--- src/rtl/alu_seq.sv ---
// Registered ALU with valid/ready handshakes on both sides, carry/borrow chaining,
// 1-bit shifts through carry, status flags and an iterative shift-add multiplier.
module alu_seq #(
   parameter int WIDTH = 8,
   parameter int CNTW  = 4
) (
   input  logic             clk,
   input  logic             rst_n,
   input  logic             in_valid,
   output logic             in_ready,
   input  logic [WIDTH-1:0] a,
   input  logic [WIDTH-1:0] b,
   input  logic [3:0]       op,
   input  logic             cin,
   output logic             out_valid,
   input  logic             out_ready,
   output logic [WIDTH-1:0] result,
   output logic [WIDTH-1:0] result_hi,
   output logic             cout,
   output logic             zero,
   output logic             ovf,
   output logic             illegal
);

   localparam logic [1:0] S_IDLE = 2'd0;
   localparam logic [1:0] S_MUL  = 2'd1;
   localparam logic [1:0] S_DONE = 2'd2;

   localparam logic [3:0] OP_ADD = 4'd0;
   localparam logic [3:0] OP_SUB = 4'd1;
   localparam logic [3:0] OP_AND = 4'd2;
   localparam logic [3:0] OP_OR  = 4'd3;
   localparam logic [3:0] OP_XOR = 4'd4;
   localparam logic [3:0] OP_ADC = 4'd5;
   localparam logic [3:0] OP_SBB = 4'd6;
   localparam logic [3:0] OP_NOT = 4'd7;
   localparam logic [3:0] OP_SHL = 4'd8;
   localparam logic [3:0] OP_SHR = 4'd9;
   localparam logic [3:0] OP_MUL = 4'd10;

   localparam logic [CNTW-1:0] LAST_CNT = CNTW'(WIDTH - 1);

   logic [1:0]           state_reg;
   logic [CNTW-1:0]      cnt_reg;
   logic [WIDTH-1:0]     mcand_reg;
   logic [WIDTH-1:0]     mplier_reg;
   logic [2*WIDTH-1:0]   acc_reg;
   logic                 ready_en_reg;
   logic                 out_valid_reg;
   logic [WIDTH-1:0]     result_reg;
   logic [WIDTH-1:0]     result_hi_reg;
   logic                 cout_reg;
   logic                 zero_reg;
   logic                 ovf_reg;
   logic                 illegal_reg;

   logic                 accept;
   logic                 take;
   logic [WIDTH:0]       sum_ext;
   logic [WIDTH-1:0]     alu_res;
   logic                 alu_cout;
   logic                 alu_ovf;
   logic                 alu_ill;
   logic [WIDTH:0]       partial;
   logic [2*WIDTH:0]     step_full;
   logic [2*WIDTH-1:0]   acc_step;

   // ready_en_reg keeps in_ready low until the first clock after reset release
   assign in_ready  = ready_en_reg & (state_reg == S_IDLE) & (~out_valid_reg | out_ready);
   assign accept    = in_valid & in_ready;
   assign take      = out_valid_reg & out_ready;

   assign out_valid = out_valid_reg;
   assign result    = result_reg;
   assign result_hi = result_hi_reg;
   assign cout      = cout_reg;
   assign zero      = zero_reg;
   assign ovf       = ovf_reg;
   assign illegal   = illegal_reg;

   always_comb begin
      sum_ext  = '0;
      alu_res  = '0;
      alu_cout = 1'b0;
      alu_ovf  = 1'b0;
      alu_ill  = 1'b0;
      case (op)
         OP_ADD, OP_ADC: begin
            sum_ext  = {1'b0, a} + {1'b0, b} + ((op == OP_ADC) ? (WIDTH+1)'(cin) : '0);
            alu_res  = sum_ext[WIDTH-1:0];
            alu_cout = sum_ext[WIDTH];
            alu_ovf  = (a[WIDTH-1] == b[WIDTH-1]) & (alu_res[WIDTH-1] != a[WIDTH-1]);
         end
         OP_SUB, OP_SBB: begin
            // the extra top bit of the widened difference is the borrow
            sum_ext  = {1'b0, a} - {1'b0, b} - ((op == OP_SBB) ? (WIDTH+1)'(cin) : '0);
            alu_res  = sum_ext[WIDTH-1:0];
            alu_cout = sum_ext[WIDTH];
            alu_ovf  = (a[WIDTH-1] != b[WIDTH-1]) & (alu_res[WIDTH-1] != a[WIDTH-1]);
         end
         OP_AND: alu_res = a & b;
         OP_OR:  alu_res = a | b;
         OP_XOR: alu_res = a ^ b;
         OP_NOT: alu_res = ~a;
         OP_SHL: begin
            alu_res  = {a[WIDTH-2:0], cin};
            alu_cout = a[WIDTH-1];
         end
         OP_SHR: begin
            alu_res  = {cin, a[WIDTH-1:1]};
            alu_cout = a[0];
         end
         OP_MUL: alu_res = '0;
         default: alu_ill = 1'b1;
      endcase
   end

   // one shift-add step: add multiplicand into the high half, then shift {carry, acc} right
   always_comb begin
      partial   = {1'b0, acc_reg[2*WIDTH-1:WIDTH]} + (mplier_reg[0] ? {1'b0, mcand_reg} : '0);
      step_full = {partial, acc_reg[WIDTH-1:0]};
      acc_step  = step_full[2*WIDTH:1];
   end

   always_ff @(posedge clk or negedge rst_n) begin
      if (!rst_n) begin
         state_reg     <= S_IDLE;
         cnt_reg       <= '0;
         mcand_reg     <= '0;
         mplier_reg    <= '0;
         acc_reg       <= '0;
         ready_en_reg  <= 1'b0;
         out_valid_reg <= 1'b0;
         result_reg    <= '0;
         result_hi_reg <= '0;
         cout_reg      <= 1'b0;
         zero_reg      <= 1'b0;
         ovf_reg       <= 1'b0;
         illegal_reg   <= 1'b0;
      end else begin
         ready_en_reg <= 1'b1;
         if (take) begin
            out_valid_reg <= 1'b0;
         end
         case (state_reg)
            S_IDLE: begin
               if (accept) begin
                  if (op == OP_MUL) begin
                     state_reg  <= S_MUL;
                     mcand_reg  <= a;
                     mplier_reg <= b;
                     acc_reg    <= '0;
                     cnt_reg    <= '0;
                  end else begin
                     out_valid_reg <= 1'b1;
                     result_reg    <= alu_res;
                     result_hi_reg <= '0;
                     cout_reg      <= alu_cout;
                     zero_reg      <= (alu_res == '0);
                     ovf_reg       <= alu_ovf;
                     illegal_reg   <= alu_ill;
                  end
               end
            end
            S_MUL: begin
               acc_reg    <= acc_step;
               mplier_reg <= mplier_reg >> 1;
               cnt_reg    <= cnt_reg + CNTW'(1);
               if (cnt_reg == LAST_CNT) begin
                  state_reg     <= S_DONE;
                  out_valid_reg <= 1'b1;
                  result_reg    <= acc_step[WIDTH-1:0];
                  result_hi_reg <= acc_step[2*WIDTH-1:WIDTH];
                  cout_reg      <= 1'b0;
                  zero_reg      <= (acc_step == '0);
                  ovf_reg       <= 1'b0;
                  illegal_reg   <= 1'b0;
               end
            end
            S_DONE: begin
               if (~out_valid_reg | out_ready) begin
                  state_reg <= S_IDLE;
               end
            end
            default: state_reg <= S_IDLE;
         endcase
      end
   end

endmodule

--- config.mk ---
export PLATFORM = asap7
export DESIGN_NAME = alu_seq
export DESIGN_NICKNAME = d
export VERILOG_FILES = /design/src/rtl/alu_seq.sv
export SDC_FILE = /design/constraint.sdc
export NUM_CORES = 1
export LEC_CHECK = 0
export ABC_AREA = 1
export BUFFER_PORTS_ARGS = -buffer_cell BUFx2_ASAP7_75t_R
export CORE_MARGIN = 1.2
export CORE_UTILIZATION = 45
export CORNER = TC
export CTS_BUF_LIST = BUFx4_ASAP7_75t_R BUFx8_ASAP7_75t_R
export DETAILED_ROUTE_END_ITERATION = 8
export SLEW_MARGIN = 20
export SYNTH_ARGS = -nofsm -noshare
export SYNTH_HDL_FRONTEND = slang
export SYNTH_SLANG_ARGS = --single-unit
--- constraint.sdc ---
# times in ps, capacitances in fF
create_clock -name clk -period 1480 [get_ports clk]
set_clock_uncertainty 20 [all_clocks]
set_input_delay 74 -clock clk [delete_from_list [all_inputs] [get_ports clk]]
set_output_delay 74 -clock clk [all_outputs]
set_load 2 [all_outputs]
--- asap7_excerpts/config.mk ---
# Excerpt of asap7/config.mk
# The design's config.mk overrides what is set with ?=.
export DONT_USE_CELLS          = *x1p*_ASAP7* *xp*_ASAP7*
export DONT_USE_CELLS          += SDF* ICG*
export IO_PLACER_H             ?= M4
export IO_PLACER_V             ?= M5
export MIN_ROUTING_LAYER       ?= M2
export MIN_CLK_ROUTING_LAYER   ?= M4
export MAX_ROUTING_LAYER       ?= M7
--- asap7_excerpts/tech.lef ---
# Excerpt of asap7/lef/asap7_tech_1x_201209.lef
LAYER M2
  TYPE ROUTING ;
  DIRECTION HORIZONTAL ;
  WIDTH 0.018 ;
  PITCH 0.045 0.036 ;
END M2
LAYER M3
  TYPE ROUTING ;
  DIRECTION VERTICAL ;
  PITCH 0.036 ;
  WIDTH 0.018 ;
END M3
LAYER M4
  TYPE ROUTING ;
  DIRECTION HORIZONTAL ;
  PITCH 0.048 ;
  WIDTH 0.024 ;
END M4
LAYER M5
  TYPE ROUTING ;
  DIRECTION VERTICAL ;
  PITCH 0.048 ;
  WIDTH 0.024 ;
END M5
LAYER M6
  TYPE ROUTING ;
  DIRECTION HORIZONTAL ;
  PITCH 0.064 ;
  WIDTH 0.032 ;
END M6
LAYER M7
  TYPE ROUTING ;
  DIRECTION VERTICAL ;
  PITCH 0.064 ;
  WIDTH 0.032 ;
  TYPE ROUTING ;
  DIRECTION VERTICAL ;
END M7
# Excerpt of asap7/lef/asap7sc7p5t_28_R_1x_220121a.lef
SITE asap7sc7p5t
  CLASS CORE ;
  SIZE 0.054 BY 0.270 ;
END asap7sc7p5t
--- asap7_excerpts/setRC.tcl ---
# Excerpt of asap7/setRC.tcl
# kohm/um and fF/um, for estimates until the routed wires are extracted.
set_layer_rc -layer M2 -resistance 4.62311E-02 -capacitance 1.84542E-01
set_layer_rc -layer M3 -resistance 3.63251E-02 -capacitance 1.53955E-01
set_layer_rc -layer M4 -resistance 2.03083E-02 -capacitance 1.89434E-01
set_layer_rc -layer M5 -resistance 1.93005E-02 -capacitance 1.71593E-01
set_layer_rc -layer M6 -resistance 1.18619E-02 -capacitance 1.76146E-01
set_layer_rc -layer M7 -resistance 1.25311E-02 -capacitance 1.47030E-01
set_wire_rc -signal -resistance 3.23151E-02 -capacitance 1.73323E-01
set_wire_rc -clock -resistance 5.13971E-02 -capacitance 1.44549E-01
--- asap7_excerpts/cells.lib ---
/* Excerpt of the cell library that the flow read, with its values unchanged. It holds, for a
   selection of cell families, the type with the most total area after synthesis of run 1. Some
   cells of the worst setup path after synthesis of run 1 are included. Delay tables are given for
   some arcs of that path, cut to the rows and columns near its slews and loads. Of an arc's
   conditions, only those that set its delay on the path are kept. All files have the units and
   conditions of the first. Other cells, attributes and tables are omitted. */
/* asap7/lib/NLDM/asap7sc7p5t_AO_RVT_TT_nldm_211120.lib.gz */
library (asap7sc7p5t_AO_RVT_TT_nldm_211120) {
  delay_model : table_lookup;
  capacitive_load_unit (1,ff);
  leakage_power_unit : "1pW";
  time_unit : "1ps";
  voltage_unit : "1V";
  nom_temperature : 25;
  nom_voltage : 0.7;
  operating_conditions (PVT_0P7V_25C) {
    process : 1;
    temperature : 25;
    voltage : 0.7;
  }
  lu_table_template (delay_template_7x7_x1) {
    variable_1 : input_net_transition;
    variable_2 : total_output_net_capacitance;
  }
  cell (AO21x1_ASAP7_75t_R) {
    area : 0.08748;
    leakage_power () {
      value : 121.333;
    }
    pin (Y) {
      direction : output;
      function : "(A1 * A2) + (B)";
    }
    pin (A1) {
      direction : input;
      capacitance : 0.556025;
    }
    pin (A2) {
      direction : input;
      capacitance : 0.57002;
    }
    pin (B) {
      direction : input;
      capacitance : 0.570737;
    }
  }
  cell (AOI21x1_ASAP7_75t_R) {
    area : 0.11664;
    pin (Y) {
      direction : output;
      function : "(!A1 * !B) + (!A2 * !B)";
      timing () {
        related_pin : "B";
        timing_sense : negative_unate;
        timing_type : combinational;
        when : "(A1 * !A2)";
        cell_fall (delay_template_7x7_x1) {
          index_1 ("10, 20, 40");
          index_2 ("0.72, 1.44, 2.88");
          values ( \
            "8.33107, 10.2108, 13.9394", \
            "10.8268, 13.32, 17.3159", \
            "14.1958, 17.6991, 23.159" \
          );
        }
      }
    }
    pin (A1) {
      direction : input;
      capacitance : 1.11252;
    }
    pin (A2) {
      direction : input;
      capacitance : 0.963289;
    }
    pin (B) {
      direction : input;
      capacitance : 1.13437;
    }
  }
}
/* asap7/lib/NLDM/asap7sc7p5t_INVBUF_RVT_TT_nldm_220122.lib.gz */
library (asap7sc7p5t_INVBUF_RVT_TT_nldm_211120) {
  lu_table_template (delay_template_7x7_x1) {
    variable_1 : input_net_transition;
    variable_2 : total_output_net_capacitance;
  }
  cell (BUFx3_ASAP7_75t_R) {
    area : 0.08748;
    pin (Y) {
      direction : output;
      function : "A";
      timing () {
        related_pin : "A";
        timing_sense : positive_unate;
        timing_type : combinational;
        cell_rise (delay_template_7x7_x1) {
          index_1 ("5, 10");
          index_2 ("1.44, 2.88, 5.76");
          values ( \
            "15.3359, 17.743, 21.9643", \
            "17.108, 19.5031, 23.7218" \
          );
        }
      }
    }
    pin (A) {
      direction : input;
      capacitance : 0.62959;
    }
  }
  cell (INVx1_ASAP7_75t_R) {
    area : 0.04374;
    leakage_power () {
      value : 51.1588;
    }
    pin (Y) {
      direction : output;
      function : "!A";
    }
    pin (A) {
      direction : input;
      capacitance : 0.619928;
    }
  }
}
/* asap7/lib/NLDM/asap7sc7p5t_OA_RVT_TT_nldm_211120.lib.gz */
library (asap7sc7p5t_OA_RVT_TT_nldm_211120) {
  lu_table_template (delay_template_7x7_x1) {
    variable_1 : input_net_transition;
    variable_2 : total_output_net_capacitance;
  }
  cell (OA211x2_ASAP7_75t_R) {
    area : 0.11664;
    pin (Y) {
      direction : output;
      function : "(A1 * B * C) + (A2 * B * C)";
      timing () {
        related_pin : "A1";
        timing_sense : positive_unate;
        timing_type : combinational;
        cell_fall (delay_template_7x7_x1) {
          index_1 ("10, 20, 40");
          index_2 ("1.44, 2.88");
          values ( \
            "32.9037, 36.8356", \
            "35.2463, 39.199", \
            "40.2139, 44.1153" \
          );
        }
      }
    }
    pin (A1) {
      direction : input;
      capacitance : 0.488092;
    }
    pin (A2) {
      direction : input;
      capacitance : 0.516908;
    }
    pin (B) {
      direction : input;
      capacitance : 0.393812;
    }
    pin (C) {
      direction : input;
      capacitance : 0.404454;
    }
  }
}
/* asap7/lib/NLDM/asap7sc7p5t_SEQ_RVT_TT_nldm_220123.lib */
library (asap7sc7p5t_SEQ_RVT_TT_nldm_220123) {
  cell (DFFASRHQNx1_ASAP7_75t_R) {
    area : 0.37908;
    leakage_power () {
      value : 288.555;
    }
    pin (QN) {
      direction : output;
      function : "IQN";
    }
    pin (CLK) {
      direction : input;
      capacitance : 0.462899;
    }
    pin (D) {
      direction : input;
      capacitance : 0.561679;
    }
    pin (RESETN) {
      direction : input;
      capacitance : 0.73979;
    }
    pin (SETN) {
      direction : input;
      capacitance : 1.07945;
    }
    ff (IQN,IQNN) {
      clear : "!SETN";
      clocked_on : "CLK";
      next_state : "!D";
      preset : "!RESETN";
    }
  }
}
/* asap7/lib/NLDM/asap7sc7p5t_SIMPLE_RVT_TT_nldm_211120.lib.gz */
library (asap7sc7p5t_SIMPLE_RVT_TT_nldm_211120) {
  lu_table_template (delay_template_7x7_x1) {
    variable_1 : input_net_transition;
    variable_2 : total_output_net_capacitance;
  }
  cell (FAx1_ASAP7_75t_R) {
    area : 0.20412;
    pin (CON) {
      direction : output;
      function : "(!A * !B) + (!A * !CI) + (!B * !CI)";
      timing () {
        related_pin : "CI";
        timing_sense : negative_unate;
        timing_type : combinational;
        when : "(A * !B)";
        cell_fall (delay_template_7x7_x1) {
          index_1 ("20, 40, 80, 160");
          index_2 ("0.72, 1.44, 2.88");
          values ( \
            "18.8853, 23.1991, 31.6901", \
            "24.4416, 29.6789, 38.1638", \
            "31.9266, 38.7484, 50.0536", \
            "41.321, 50.6733, 65.5858" \
          );
        }
      }
    }
    pin (SN) {
      direction : output;
      function : "(A * B * !CI) + (A * !B * CI) + (!A * B * CI) + (!A * !B * !CI)";
    }
    pin (A) {
      direction : input;
      capacitance : 1.82696;
    }
    pin (B) {
      direction : input;
      capacitance : 1.99671;
    }
    pin (CI) {
      direction : input;
      capacitance : 1.49446;
    }
  }
  cell (NAND2x1_ASAP7_75t_R) {
    area : 0.08748;
    leakage_power () {
      value : 91.2355;
    }
    pin (Y) {
      direction : output;
      function : "(!A) + (!B)";
      timing () {
        related_pin : "B";
        timing_sense : negative_unate;
        timing_type : combinational;
        cell_rise (delay_template_7x7_x1) {
          index_1 ("20, 40, 80");
          index_2 ("0.72, 1.44, 2.88, 5.76");
          values ( \
            "13.3084, 16.7799, 22.6515, 34.1504", \
            "17.7759, 22.5123, 29.8862, 41.8162", \
            "24.1527, 30.6965, 40.686, 55.8825" \
          );
        }
      }
    }
    pin (A) {
      direction : input;
      capacitance : 0.990183;
    }
    pin (B) {
      direction : input;
      capacitance : 0.990331;
    }
  }
  cell (NOR2x1_ASAP7_75t_R) {
    area : 0.08748;
    leakage_power () {
      value : 82.0628;
    }
    pin (Y) {
      direction : output;
      function : "(!A * !B)";
      timing () {
        related_pin : "B";
        timing_sense : negative_unate;
        timing_type : combinational;
        cell_rise (delay_template_7x7_x1) {
          index_1 ("20, 40");
          index_2 ("0.72, 1.44, 2.88");
          values ( \
            "12.2779, 15.8252, 21.623", \
            "15.6756, 20.4139, 27.8606" \
          );
        }
      }
    }
    pin (A) {
      direction : input;
      capacitance : 1.00136;
    }
    pin (B) {
      direction : input;
      capacitance : 1.01718;
    }
  }
  cell (XOR2x2_ASAP7_75t_R) {
    area : 0.16038;
    pin (Y) {
      direction : output;
      function : "(A * !B) + (!A * B)";
      timing () {
        related_pin : "A";
        timing_sense : negative_unate;
        timing_type : combinational;
        when : "B";
        cell_fall (delay_template_7x7_x1) {
          index_1 ("10, 20, 40");
          index_2 ("1.44, 2.88");
          values ( \
            "27.7236, 30.7287", \
            "30.4971, 33.4898", \
            "34.4458, 37.431" \
          );
        }
      }
    }
    pin (A) {
      direction : input;
      capacitance : 0.920837;
    }
    pin (B) {
      direction : input;
      capacitance : 0.972031;
    }
  }
}
# Yosys cells after proc, flatten, opt, wreduce, memory -nomap -nowiden
# Index checks and enable logic that the tools add are counted.
[totals]
elab_cells = 113
output_inout_bits = 22
register_bits = 60
memories = 0
latch_bits = 0
ramBits = 0
mem_bits_ro = 0
[op_classes]
n_addsub = 6
div_mod_pow = 0
order_cmp = 0
eq_ne = 22
n_mul = 0
muxes = 48
n_bitwise = 12
n_reduce_logical = 12
shifts = 0
[op_table]
columns = ["operator", "count"]
rows = [
  ["8-bit 2-to-1 mux", 9],
  ["8-bit case mux with 8 select lines", 1],
  ["8-bit case mux with 2 select lines", 3],
  ["16-bit 2-to-1 mux", 2],
  ["16-bit case mux with 2 select lines", 1],
  ["4-bit by 3-bit == test with 1-bit output, second input constant", 5],
  ["8-bit by 8-bit adder with 9-bit output", 2],
  ["1-bit 2-to-1 mux", 17],
  ["16-bit logical NOT", 1],
  ["4-bit == test, second input constant", 3],
  ["1-bit case mux with 2 select lines", 6],
  ["11-bit OR reduction", 1],
  ["9-bit by 1-bit adder with 9-bit output", 1],
  ["8-bit by 8-bit subtractor with 9-bit output", 1],
  ["9-bit by 1-bit subtractor with 9-bit output", 1],
  ["8-bit bitwise AND", 1],
  ["4-bit by 2-bit == test with 1-bit output, second input constant", 2],
  ["8-bit logical NOT", 1],
  ["2-bit 2-to-1 mux", 4],
  ["4-bit 2-to-1 mux", 2],
  ["2-bit inequality test, second input constant", 4],
  ["8-bit inverter", 1],
  ["8-bit bitwise OR", 1],
  ["4-bit case mux with 2 select lines", 1],
  ["other kinds (19)", 29],
]

# Depth between registers and ports, before layout
# Gate-level depths: netlist of run 1.
[logic_depth]
ltp_word = 9
mapped_depth = 18
ltp_nobuf = 17

# Worst setup path before layout of run 1
# OpenSTA, ideal clock, no wires.
[synth_path]
path_kind = "in2reg"
start = "input port op[3]"
end = "register result_reg[7] (netlist: result[7])"
setup_time_ps = 18.8
t_arrival_ps = 483.7
required_ps = 1441.2
cell_stages = 17
path_slack_ps = 957.5
path_cell_list = "BUFx3 INVx1 NAND2x2 NOR2x2 NAND2x1 FAx1 OA211x2 AO21x1 FAx1 FAx1 NAND2x1 AO21x1 XOR2x2 OAI21x1 AOI21x1 NOR2x1 OA21x2"
[synth_via]
elab_chain_len = 7
word_cells_on_any_way = 23
[synth_lines]
columns = ["item", "line_no", "source"]
rows = [
  ["from (decl)", "13", "input logic [3:0] op,"],
  ["4-bit by 3-bit == test with 1-bit output, on equally long branches", "-", ""],
  ["1-bit 2-to-1 mux, on equally long branches", "96, 89", ""],
  ["9-bit by 1-bit subtractor with 9-bit output / 9-bit by 1-bit adder with 9-bit output (equally long branches)", "96, 89", ""],
  ["8-bit case mux with 8 select lines", "87", "case (op)"],
  ["8-bit 2-to-1 mux", "148", "if (op == OP_MUL) begin"],
  ["8-bit 2-to-1 mux", "147", "if (accept) begin"],
  ["8-bit case mux with 2 select lines", "145", "case (state_reg)"],
  ["to (signal assigned)", "156", "result_reg <= alu_res;"],
  ["to (signal assigned)", "172", "result_reg <= acc_step[WIDTH-1:0];"],
  ["to (decl)", "50", "logic [WIDTH-1:0] result_reg;"],
]
# Parallel ways exist; a longest one is shown, timed or not. The select of a mux whose other input is x is not followed.
# A chain may end at the register's enable or synchronous reset.

# Final worst setup path of run 1
[layout_path]
start = "register mplier_reg[0]"
end = "register zero_reg (netlist: zero)"
[layout_via]
elab_chain_len = 5
[layout_lines]
columns = ["item", "line_no", "source"]
rows = [
  ["from (decl)", "46", "logic [WIDTH-1:0] mplier_reg;"],
  ["from (signal assigned)", "167", "mplier_reg <= mplier_reg >> 1;"],
  ["8-bit 2-to-1 mux", "120", "partial = {1'b0, acc_reg[2*WIDTH-1:WIDTH]} + (mplier_reg[0] ? {1'b0, mcand_reg} : '0);"],
  ["8-bit by 8-bit adder with 9-bit output", "120", ""],
  ["16-bit logical NOT", "175", "zero_reg <= (acc_step == '0);"],
  ["1-bit 2-to-1 mux", "169", "if (cnt_reg == LAST_CNT) begin"],
  ["1-bit case mux with 2 select lines", "145", ""],
  ["to (signal assigned)", "159", "zero_reg <= (alu_res == '0);"],
  ["to (signal assigned)", "175", ""],
  ["to (decl)", "53", "logic zero_reg;"],
]
# No other way between the ends. The select of a mux whose other input is x is not followed.

# The excerpt's cells in the synthesized netlist of run 1
[synth_cells_by_type]
columns = ["cell_type", "count", "area_um2"]
rows = [
  ["DFFASRHQNx1", 59, 22.366],
  ["NOR2x1", 83, 7.261],
  ["AO21x1", 56, 4.899],
  ["NAND2x1", 49, 4.287],
  ["INVx1", 88, 3.849],
  ["FAx1", 12, 2.449],
  ["AOI21x1", 14, 1.633],
  ["XOR2x2", 10, 1.604],
  ["OA211x2", 2, 0.233],
  ["BUFx3", 2, 0.175],
  ["types not in the excerpt (33)", 187, 21.228],
  ["all cells", 562, 69.984],
]

# Worst setup path after synthesis of run 1, arc by arc
# OpenSTA, ideal clock, no wires.
[synth_path_start]
path_kind = "in2reg"
port_arrival_ps = 74.0
[synth_arcs]
columns = ["cell_type", "pins", "edge_in_out", "input_transition_ps", "load_fF", "arc_delay_ps", "t_out_ps"]
rows = [
  ["BUFx3", "A->Y", "rise->rise", 0.0, 5.02, 19.1, 93.1],
  ["INVx1", "A->Y", "rise->fall", 18.9, 3.05, 18.6, 111.7],
  ["NAND2x2", "B->Y", "fall->rise", 23.8, 8.49, 29.7, 141.4],
  ["NOR2x2", "A->Y", "rise->fall", 44.1, 4.46, 26.1, 167.5],
  ["NAND2x1", "B->Y", "fall->rise", 27.8, 1.49, 19.2, 186.8],
  ["FAx1", "CI->CON", "rise->fall", 21.4, 1.11, 21.6, 208.4],
  ["OA211x2", "A1->Y", "fall->fall", 33.7, 0.57, 36.3, 244.7],
  ["AO21x1", "B->Y", "fall->fall", 12.6, 1.49, 26.0, 270.7],
  ["FAx1", "CI->CON", "fall->rise", 15.0, 1.98, 31.7, 302.3],
  ["FAx1", "CI->CON", "rise->fall", 54.0, 1.93, 36.1, 338.4],
  ["NAND2x1", "A->Y", "fall->rise", 44.8, 0.56, 21.3, 359.7],
  ["AO21x1", "A1->Y", "rise->rise", 20.8, 2.41, 27.5, 387.2],
  ["XOR2x2", "A->Y", "rise->fall", 25.3, 0.95, 30.5, 417.7],
  ["OAI21x1", "A2->Y", "fall->rise", 10.4, 1.13, 13.4, 431.2],
  ["AOI21x1", "B->Y", "rise->fall", 26.4, 2.22, 17.1, 448.3],
  ["NOR2x1", "B->Y", "fall->rise", 31.5, 0.55, 13.2, 461.5],
  ["OA21x2", "A1->Y", "rise->rise", 15.6, 0.56, 22.2, 483.7],
]
[synth_path_end]
t_arrival_ps = 483.7
required_ps = 1441.2
path_slack_ps = 957.5

==> results.md, run 1 <==
- After detailed routing, the total wire length is 1.46 mm.
- Of all nets on the critical path, the largest fanout is 10.
- The die is 14.9 um wide.
- The via count of the first global-routing pass is 4,654.
- The number of violations of the max-capacitance limit is 0.
- At the placement stage, the worst setup path has a slack of 922 ps.
- At the end of routability-driven placement, the weighted congestion stood at 0.583.
- The finished cells cover 77.7 um2.
- The count of nets left with antenna violations once routing finished came out at 0.
- For this run the aggregate overflow at the end of global routing stands at 0.
- Clock-pin slew was measured on the worst setup and hold paths at 21 ps.
- The initialized floorplan defines 45 standard-cell rows.
- The first-pass detailed-route iteration total is 3.
- After detailed routing, the number of vias per cell comes to 6.49.
- Counting along the longest clock path gives a buffer depth of 2.
- The clock reaches the later pin of the worst-skew pair after 63 ps.
- Based on the critical path, the design can be clocked at up to 1.82 GHz.
- The cell area that synthesis handed to floorplanning was 70.0 um2.
- The transition time of the tightest slew-check pin is 219 ps.
- Of the total power, registers draw 0.325.
- The area added between synthesis and finish is 11.0%.
- The combinational power share is 0.552.
- The core region is 151 um2.
- The number of hold-slack violations in the final timing report is 0.
- In this run the post-CTS setup repair buffer count came out at 0.
- For this run, the post-layout net count is 694.
- For this design the top-level I/O count stands at 47.
- The required time of the critical path is 1503 ps.
- The count of cells along the worst register-to-register path is 13.
- The die covers 221 um2.
- The average wire length per cell after detail routing is 1.94 um.
- The commonest register cell after synthesis is DFFASRHQNx1.
- The analysis attributes to net switching a power of 0.113 mW.
- The flow ran to the end, and the final reports show no timing, DRC or antenna violations.
- Including well taps, the total number of placed cells is 736.
- TritonCTS built the clock tree.
- The leakage power is 51.6 nW.
- Summed over all instances, the cell type with the most area after synthesis is DFFASRHQNx1.
- For this design, the CTS-stage hold fixing added 0 buffers.
- The smallest setup slack after layout is 931 ps.
- For this run, the number of Yosys warnings is 1.
- The post-route non-filler standard cell count is 751.
- The critical path in this run is classified as reg2reg.
- The sum of M4 wire segment lengths after detailed routing is 101 um.
- The clock period minus worst slack is 549 ps.
- The async set or reset register ratio after synthesis is 1.00.
- The worst setup path is launched from a register.
- Summed over all nets, wire length on M3 after detailed routing comes to 720 um.
- The flip-flop count of the largest register, all copies and words added is 15.
- Of the synthesized area, sequential elements account for 0.320.
- The internal power component is 0.139 mW.
- The commonest cells after synthesis are INVx1 (88), NOR2x1 (83), DFFASRHQNx1 (59).
- The half-perimeter wire length after detailed placement is 1.17 mm.
- Final hold analysis gives a worst-case slack of 21.0 ps.
- Setup violations remaining at the end of the flow were counted as 0.
- The fraction of power consumed by the clock network is 0.123.
- The clock drives 59 sinks.
- The number of DRC markers in iteration 0 is 143.
- The initial utilization of the core area, before any placement, comes to 0.464.
- The first global-routing pass estimated 2.36 mm of wire.
- The worst pin sits at a relative slew slack of 0.315.
- The worst ir drop on vdd is 0.852 mV.
- Adding up every negative setup slack in the final design gives 0 ps.
- The arrival time at the worst endpoint is 572 ps.
- The vias after detailed routing is 4,873.
- The diode insertion count for antenna repair is 0.
- The M2 wire length is 593 um.
- Among all cell types in the netlist, the one instantiated most often is INVx1.
- The layout cell share with drive strength beyond 1 is 0.224.
- The count of cells resized by post-cts repair is 0.
- The cell area after placement is 76.3 um2.
- The clock tree root buffer cell is BUFx4.
- Synthesis handed over a netlist of 562 instances.
- Yosys attributes the largest share of cell area to DFFASRHQNx1 (32%), NOR2x1 (10%), AO21x1 (7.0%).
- STA classifies the critical path endpoint as a register.
- In this run the power density over the cells is 3240 nW/um2.
- The max-slew violation count is 0.
- The worst min-delay path class is in2async.
- The post-route DRC violation count is 0.
- The average cell area after synthesis is 0.125 um2.
- The number of register bits inferred by synthesis is 59.
- The maximum level of the CTS H-tree is 3.
- The area share of the largest cell type after synthesis is 0.320.
- Measured along the y axis, the die boundary spans 14.9 um.
- In the finished design, the share of the clock period the worst path needs comes to 0.371.
- The largest net degree at the start of global routing is 60.
- The number of clock buffers added by TritonCTS is 9.
- Setup repair after global routing left no endpoint under its margin.
- In this run, distinct cell masters in the synthesized netlist total 43.
- The switching part of the total power is 0.448.
- The combined global-route utilization of all metal layers is 0.0828.
- The count of buffers added on input and output ports is 46.
==> metal layers <==
layer,track usage,vias to the layer above,part of all wire
M7,0,-,0
M6,0,0,0
M5,0.0238,0,0.028
M4,0.0207,41,0.069
M3,0.165,248,0.49
M2,0.192,2693,0.41
M1,-,1891,-
==> path summary, 6_finish.rpt <==
kind                                  to     startpoint  slack, ps
max reg2reg                         zero  mplier_reg[0]        931
min reg2reg                    result[0]      result[0]         37
min                            result[6]          rst_n         21
max                                 zero  mplier_reg[0]        931
max in group asynchronous  mplier_reg[2]          rst_n       1356
min in group clk           mplier_reg[7]           b[7]         23
==> power groups by stage <==
stage	registers, mW	logic, mW	clock network [mW]
after floorplan	0.0801	0.126	0
after global placement	0.0829	0.138	0
after detailed placement	0.0831	0.139	0
after CTS	0.0819	0.140	0.0315
after global routing	0.0829	0.147	0.0332
final	0.0818	0.139	0.0310
==> kinds of logic (layout without fill, tap and decap cells) <==
logic type                 count (synthesis)  count (layout)  share of synthesized area
and+or+nand+nor                          219             219                      0.306
buffers and inverters                    123             163                      0.101
other                                      1              60                   0.000625
AOI/OAI and AO/OA                        127             127                      0.191
DFF                                       59              59                      0.320
adders and majority gates                 16              16                     0.0425
xor gates and xnor gates                  17              17                     0.0390
==> layout make-up <==
class | count | area [um2]
inverter | 101 | 4.71
clock inverter | 5 | 0.365
sequential | 59 | 22.4
tap | 90 | 2.62
multi-input combinational | 379 | 40.5
tie | 60 | 2.62
clock buffer | 10 | 1.02
fill | 850 | 73.2
timing repair buffer | 47 | 3.44
==> cell usage in the layout (no fill, tap or decap), types with 5 or more instances in the layout <==
cell | netlist | final
INVx1 | 88 | 88
AND3x1 | 21 | 21
NAND2x1 | 49 | 49
AOI22x1 | 6 | 6
XOR2x2 | 10 | 10
NOR2x1 | 83 | 83
OAI22x1 | 5 | 5
OA21x2 | 13 | 13
OAI21x1 | 21 | 21
FAx1 | 12 | 12
TIEHIx1 | 1 | 60
AND2x2 | 18 | 18
DFFASRHQNx1 | 59 | 59
AOI21x1 | 14 | 14
INVx2 | 10 | 11
NAND3x1 | 9 | 9
OR2x2 | 6 | 6
BUFx4 | 0 | 10
NAND2x2 | 5 | 5
AO21x1 | 56 | 56
BUFx2 | 13 | 46
NOR3x1 | 13 | 13
AO32x1 | 6 | 6
XNOR2x2 | 7 | 7
==> critical path: stages (launching register included) <==
cell,delay [ps]
DFFASRHQNx1,96
NOR2x1,33
AND2x2,29
FAx1,27
FAx1,33
FAx1,36
FAx1,33
FAx1,40
INVx1,21
FAx1,52
AND5x1,47
AND4x1,34
AOI21x1,13
AOI21x1,14
==> stage by stage <==
stage / utilization / power [mW]
global placement: 0.506 / 0.221
finish: 0.515 / 0.252
floorplan: - / 0.206
global route: 0.515 / 0.263
CTS: 0.515 / 0.253
detailed placement: 0.506 / 0.222
Power figures use the tool's default switching activity.
==> run 2: changes to the inputs <==
clock period = 510 ps   (was 1480 ps; I/O delays follow)
==> results.md, run 2 (synthesized netlist as in run 1, its figures left out) <==
- The required time of the critical path is 534 ps (was 1503 ps).
- The total of buffers placed on input and output ports came to 46 (unchanged).
- The placeable core region is 151 um2 (unchanged).
- The combined global-route utilization of all metal layers was 0.0837 (was 0.0828).
- The remaining antenna violation count was 0 (unchanged).
- The layout cell share with drive strength beyond 1 was 0.273 (was 0.224).
- Outcome: complete, but fails checks (was complete, no violations).
- The half-perimeter wire length after detailed placement is 1.17 mm (about the same).
- The startpoint kind of the worst setup timing path is a register (unchanged).
- The number of violations of the max-capacitance limit came to 0 (unchanged).
- The type of destination of the critical path is a register (unchanged).
- The number of buffers on the longest clock path was 2 (unchanged).
- The placer's final routability congestion estimate is 0.559 (was 0.583).
- The global-route wire length before repair was 2.39 mm (was 2.36 mm).
- The tightest slew margin relative to the limit is 0.546 (was 0.315).
- The flip-flop count of the largest register, all copies and words added came to 15 (unchanged).
- The clock transition at the registers of the reported paths is 22 ps (was 21 ps).
- The number of sinks driven by the clock tree is 59 (unchanged).
- The maximum fanout encountered on the critical timing path is 4 (was 10).
- The maximum level of the CTS H-tree is 3 (unchanged).
- The beginning of the worst register-to-register path is mplier_reg[0] (unchanged).
- The average via count per standard cell is 6.46 (was 6.49).
- The worst hold margin was -0.658 ps (was 21.0 ps).
- The arrival time at the worst endpoint is 530 ps (was 572 ps).
- The routed wire length on M3 is 721 um (was 720 um).
- The transition time of the tightest slew-check pin is 145 ps (was 219 ps).
- The final wirelength is 1.48 mm (was 1.46 mm).
- The clock tree root buffer cell is BUFx4 (unchanged).
- The worst setup path category is reg2reg (unchanged).
- The diode insertion count for antenna repair was 0 (unchanged).
- The area added between synthesis and finish is 16.2% (was 11.0%).
- The height of the die was 14.9 um (unchanged).
- The aggregate global routing overflow is 0 (unchanged).
- The post-route DRC violation count came to 0 (unchanged).
- The clock period minus worst slack is 505 ps (was 549 ps).
- The via count of the first global-routing pass was 4,767 (was 4,654).
- The most common cell after layout, fill and taps aside was INVx1 (unchanged).
- The number of placed I/O pins was 47 (unchanged).
- The top layer reached by signal wires is M5 (unchanged).
- The post-layout total power is 0.773 mW (was 0.252 mW).
- The leakage power is 55.8 nW (was 51.6 nW).
- The checks that failed: hold timing.
- The die outline area is 221 um2 (unchanged).
- The worst ir drop on vdd is 2.79 mV (was 0.852 mV).
- The maximum clock rate was 1.98 GHz (was 1.82 GHz).
- The vias after detailed routing was 5,144 (was 4,873).
- The insertion delay to the later sink of the worst-skew pair is 64 ps (was 63 ps).
- The worst reg-to-reg setup slack came to 5 ps (was 931 ps).
- The first-pass detailed-route iteration total came to 3 (unchanged).
- The M2 wire length came to 607 um (was 593 um).
- The max-slew violation count came to 0 (unchanged).
- The power density over the cells is 9500 nW/um2 (was 3240 nW/um2).
- The floorplan die width was 14.9 um (unchanged).
- Commonest cells after routing, fill and taps aside: INVx1 (88), NOR2x1 (83), BUFx2 (78), TIEHIx1 (60), DFFASRHQNx1 (59) (was INVx1 (88), NOR2x1 (83), TIEHIx1 (60), DFFASRHQNx1 (59), AO21x1 (56)).
- The period utilization is 0.991 (was 0.371).
- The sum of M4 wire segment lengths after detailed routing is 125 um (was 101 um).
- The total negative slack for setup checks was 0 ps (unchanged).
- The largest net degree at the start of global routing is 34 (was 60).
- The number of DRC markers in iteration 0 is 76 (was 143).
- The launching element of the worst setup path is mplier_reg[0] (unchanged).
- The final design instance area without fill is 81.3 um2 (was 77.7 um2).
- The worst min-delay path class is in2async (unchanged).
- The number of buffers added by the clock tree synthesis step came to 9 (unchanged).
- The layout net count is 738 (was 694).
- Setup repair after global routing missed its margin: yes (was no).
- The number of hold-slack violations in the final timing report is 6 (was 0).
- The clock tree from TritonCTS is built (unchanged).
- The placement row count is 45 (unchanged).
- The number of endpoints failing setup at the final stage is 0 (unchanged).
- The average wire length per cell after detail routing is 1.86 um (was 1.94 um).
- The count of cells resized by post-cts repair was 0 (unchanged).
- The initial standard-cell utilization of the core is 0.464 (unchanged).
- The cell area after placement came to 77.1 um2 (was 76.3 um2).
[run 2: stage by stage]
stage / std cells / utilization / setup WS [ps]
after floorplan: 621 / - / 6.41
after global placement: 745 / 0.511 / 10.1
after detailed placement: 745 / 0.511 / 1.50
after CTS: 792 / 0.537 / 0.533
after global routing: 796 / 0.539 / -11.9
final: 796 / 0.539 / 4.53
[run 2: worst max-delay path, stage by stage, from the launching register on]
cell and delay (ps):
DFFASRHQNx1 73, NOR2x1 23, AND2x2 26, FAx1 27, FAx1 32, FAx1 36
FAx1 34, FAx1 37, INVx1 22, FAx1 49, AND5x1 46, AND4x1 34
AOI21x1 12, AOI21x1 13
[run 2: cell type report]
cell class	instances	area [um2]
timing repair buffer	91	6.82
clock inverter	5	0.452
sequential	59	22.4
tap	90	2.62
fill	891	69.6
multi-input combinational	379	40.5
inverter	101	4.71
tie	60	2.62
clock buffer	11	1.20
[run 2: worst paths after layout]
path	depth (start not counted)	to
worst min-delay path	4	mcand_reg[6]
worst min register to register	1	result[0]
worst max-delay path	13	zero
worst max register to register	13	zero
max in group asynchronous	4	result_hi[6]
min in group clk	4	mplier_reg[7]
[run 2: repair_timing]
| item | 4_1_cts | 5_1_grt |
|---|---|---|
| setup buffers | 0 | 3 |
| hold buffers | 31 | 1 |
| hold endpoints to repair | 50 | 1 |
| setup endpoints to repair | 0 | 1 |
[run 2: metal layers]
metal / GRT usage / vias up
M1: - / 1981
M2: 0.201 / 2881
M3: 0.165 / 252
M4: 0.0223 / 30
M5: 0.0174 / 0
M6: 0 / 0
M7: 0 / -
[run 2: where the power goes]
part | leakage (nW) | switching, mW | internal, mW | total, mW
Sequential | 9.62 | 0.0364 | 0.199 | 0.235
Combinational | 44.3 | 0.247 | 0.188 | 0.435
Clock | 1.97 | 0.0557 | 0.0466 | 0.102
Total | 55.8 | 0.339 | 0.434 | 0.773
==> run 3: changes to the inputs <==
PLACE_DENSITY = 0.67   (was default)
clock period = 465 ps   (was 510 ps; I/O delays follow)
==> results.md, run 3 (synthesized netlist as in run 1, its figures left out) <==
- Outcome: complete, but fails checks (unchanged).
- Failing checks: setup timing (was hold timing).
- The number of placed I/O pins is 47 (unchanged).
- The post-place setup slack is -38.7 ps (was 1.50 ps).
- The worst min-delay path class is in2reg (was in2async).
- The placement row count is 45 (unchanged).
- The placed instance count came to 765 (was 745).
- The combinational power share is 0.587 (was 0.563).
- The max-slew violation count was 0 (unchanged).
- The placeable core region came to 151 um2 (unchanged).
- The insertion delay to the later sink of the worst-skew pair was 63 ps (was 64 ps).
- The worst ir drop on vdd is 3.42 mV (was 2.79 mV).
- The placer's final routability congestion estimate is 0.552 (was 0.559).
- Commonest cells after routing, fill and taps aside: INVx1 (86), NOR2x1 (82), BUFx2 (78), TIEHIx1 (60), DFFASRHQNx1 (59) (was INVx1 (88), NOR2x1 (83), BUFx2 (78), TIEHIx1 (60), DFFASRHQNx1 (59)).
- The post-route non-filler standard cell count is 817 (was 796).
- The startpoint kind of the worst setup timing path is a register (unchanged).
- The combined global-route utilization of all metal layers is 0.0842 (was 0.0837).
- The smallest setup slack after layout was -27.0 ps (was 4.53 ps).
- The largest net degree at the start of global routing is 46 (was 34).
- The layout net count is 759 (was 738).
- The leakage power is 58.5 nW (was 55.8 nW).
- The clock transition at the registers of the reported paths is 21 ps (was 22 ps).
- The transition time of the tightest slew-check pin is 205 ps (was 145 ps).
- The via count of the first global-routing pass is 4,802 (was 4,767).
- The launching element of the worst setup path is mplier_reg[0] (unchanged).
- The fraction of power consumed by the clock network is 0.117 (was 0.132).
- The power density over the cells came to 10,400 nW/um2 (was 9500 nW/um2).
- The number of sinks driven by the clock tree is 59 (unchanged).
- The maximum clock rate is 2.03 GHz (was 1.98 GHz).
- The type of destination of the critical path is a register (unchanged).
- The number of endpoints failing setup at the final stage is 2 (was 0).
- The first-pass detailed-route iteration total is 3 (unchanged).
- The M2 track utilization from global routing came to 0.192 (was 0.201).
- The final wirelength is 1.49 mm (was 1.48 mm).
- The worst hold margin is 2.44 ps (was -0.658 ps).
- The filler cell count in the final layout came to 834 (was 891).
- The flip-flop count of the largest register, all copies and words added is 15 (unchanged).
- The number of DRC markers in iteration 0 is 150 (was 76).
- The layer with the highest usage after global routing is M2 (unchanged).
- The post-route DRC violation count came to 0 (unchanged).
- The aggregate global routing overflow is 0 (unchanged).
- The remaining antenna violation count was 0 (unchanged).
- Setup repair after global routing missed its margin: yes (unchanged).
- The maximum fanout encountered on the critical timing path is 3 (was 4).
- The clock period minus worst slack is 492 ps (was 505 ps).
- The routed wire length on M3 is 750 um (was 721 um).
- The initial standard-cell utilization of the core is 0.464 (unchanged).
- The worst setup path category is reg2reg (unchanged).
- The average via count per standard cell came to 6.43 (was 6.46).
- The internal power component was 0.492 mW (was 0.434 mW).
- The vias after detailed routing is 5,251 (was 5,144).
- The M3 track demand over resource in global routing came to 0.171 (was 0.165).
- The switching power of the nets came to 0.375 mW (was 0.339 mW).
- The number of hold-slack violations in the final timing report was 0 (was 6).
- The number of violations of the max-capacitance limit is 0 (unchanged).
- The global-route wire length before repair is 2.42 mm (was 2.39 mm).
- The M4 demand-to-capacity share in global routing was 0.0225 (was 0.0223).
- The final design instance area without fill was 83.2 um2 (was 81.3 um2).
- The worst hold path begins at in_valid.
- The most common cell after layout, fill and taps aside is INVx1 (unchanged).
- The die outline area was 221 um2 (unchanged).
- The maximum level of the CTS H-tree is 3 (unchanged).
- The diode insertion count for antenna repair is 0 (unchanged).
- The power share of the sequential group is 0.296 (was 0.305).
- The total of buffers placed on input and output ports came to 46 (unchanged).
- The beginning of the worst register-to-register path is mplier_reg[0] (unchanged).
- The total negative slack for setup checks was -27.9 ps (was 0 ps).
- The M2 wire length was 567 um (was 607 um).
- The clock tree from TritonCTS is built (unchanged).
- The arrival time at the worst endpoint is 516 ps (was 530 ps).
- The area added between synthesis and finish is 18.9% (was 16.2%).
- The average wire length per cell after detail routing is 1.82 um (was 1.86 um).
- The floorplan die width is 14.9 um (unchanged).
- The post-layout total power is 0.867 mW (was 0.773 mW).
- The cell area after placement came to 78.9 um2 (was 77.1 um2).
- The height of the die is 14.9 um (unchanged).
- The tightest slew margin relative to the limit came to 0.359 (was 0.546).
- The required time of the critical path is 489 ps (was 534 ps).
- The clock tree root buffer cell is BUFx4 (unchanged).
- The layout cell share with drive strength beyond 1 is 0.298 (was 0.273).
- The switching part of the total power is 0.433 (was 0.439).
- The number of buffers on the longest clock path is 2 (unchanged).
- The period utilization is 1.06 (was 0.991).
- The fraction of the core area covered by cells at the end of the flow is 0.551 (was 0.539).
- The half-perimeter wire length after detailed placement is 1.18 mm (was 1.17 mm).
- The sum of M4 wire segment lengths after detailed routing is 133 um (was 125 um).
- The number of buffers added by the clock tree synthesis step came to 9 (unchanged).
==> run 3: changes by cell type in the layout (fill, tap and decap cells not counted), sizes merged <==
cell  change
BUF      +21
==> run 3: path summary, 6_finish.rpt <==
kind,endpoint,slack [ps],cells past startpoint
worst min-delay path,mplier_reg[7],2,4
min in group asynchronous,mcand_reg[0],5,5
max in group asynchronous,cnt_reg[2],329,5
worst min register to register,result[0],37,1
worst max register to register,zero,-27,13
worst max-delay path,zero,-27,13
==> run 3: critical path: stages, from the launching register on <==
cell,delay (ps)
DFFASRHQNx1,63
BUFx3,27
NOR2x2,14
FAx1,31
FAx1,34
FAx1,36
FAx1,32
FAx1,35
INVx1,20
FAx1,54
AND5x1,46
AND4x1,34
AOI21x1,12
AOI21x1,14
==> run 3: power groups by stage <==
stage | clock network (mW) | logic (mW) | registers, mW
3_5_place_dp | 0 | 0.487 | 0.261
6_report | 0.102 | 0.509 | 0.257
4_1_cts | 0.103 | 0.509 | 0.257
3_3_place_gp | 0 | 0.481 | 0.260
2_1_floorplan | 0 | 0.401 | 0.255
5_1_grt | 0.109 | 0.534 | 0.260
==> run 3: cell type report <==
type	count	area [um2]	area share
inverters	101	4.78	0.0575
multi-input cells	379	40.6	0.488
clock buffers	11	1.12	0.0135
clock inverters	5	0.350	0.00420
tie cells	60	2.62	0.0315
well taps	90	2.62	0.0315
repair buffers	112	8.72	0.105
flip-flops and latches	59	22.4	0.269
==> run 3: timing repair <==
item / in CTS / in global routing
setup buffers: 4 / 1
endpoints found under the hold margin: 62 / 0
pin swaps: 2 / 3
resized for setup: 4 / 1
setup endpoints to repair: 2 / 5
hold buffers: 32 / 0
==> run 3: layer usage <==
| metal | up-vias | share of wire |
|---|---|---|
| M7 | - | 0 |
| M6 | 0 | 0 |
| M5 | 0 | 0.026 |
| M4 | 41 | 0.089 |
| M3 | 289 | 0.50 |
| M2 | 2899 | 0.38 |
| M1 | 2022 | - |
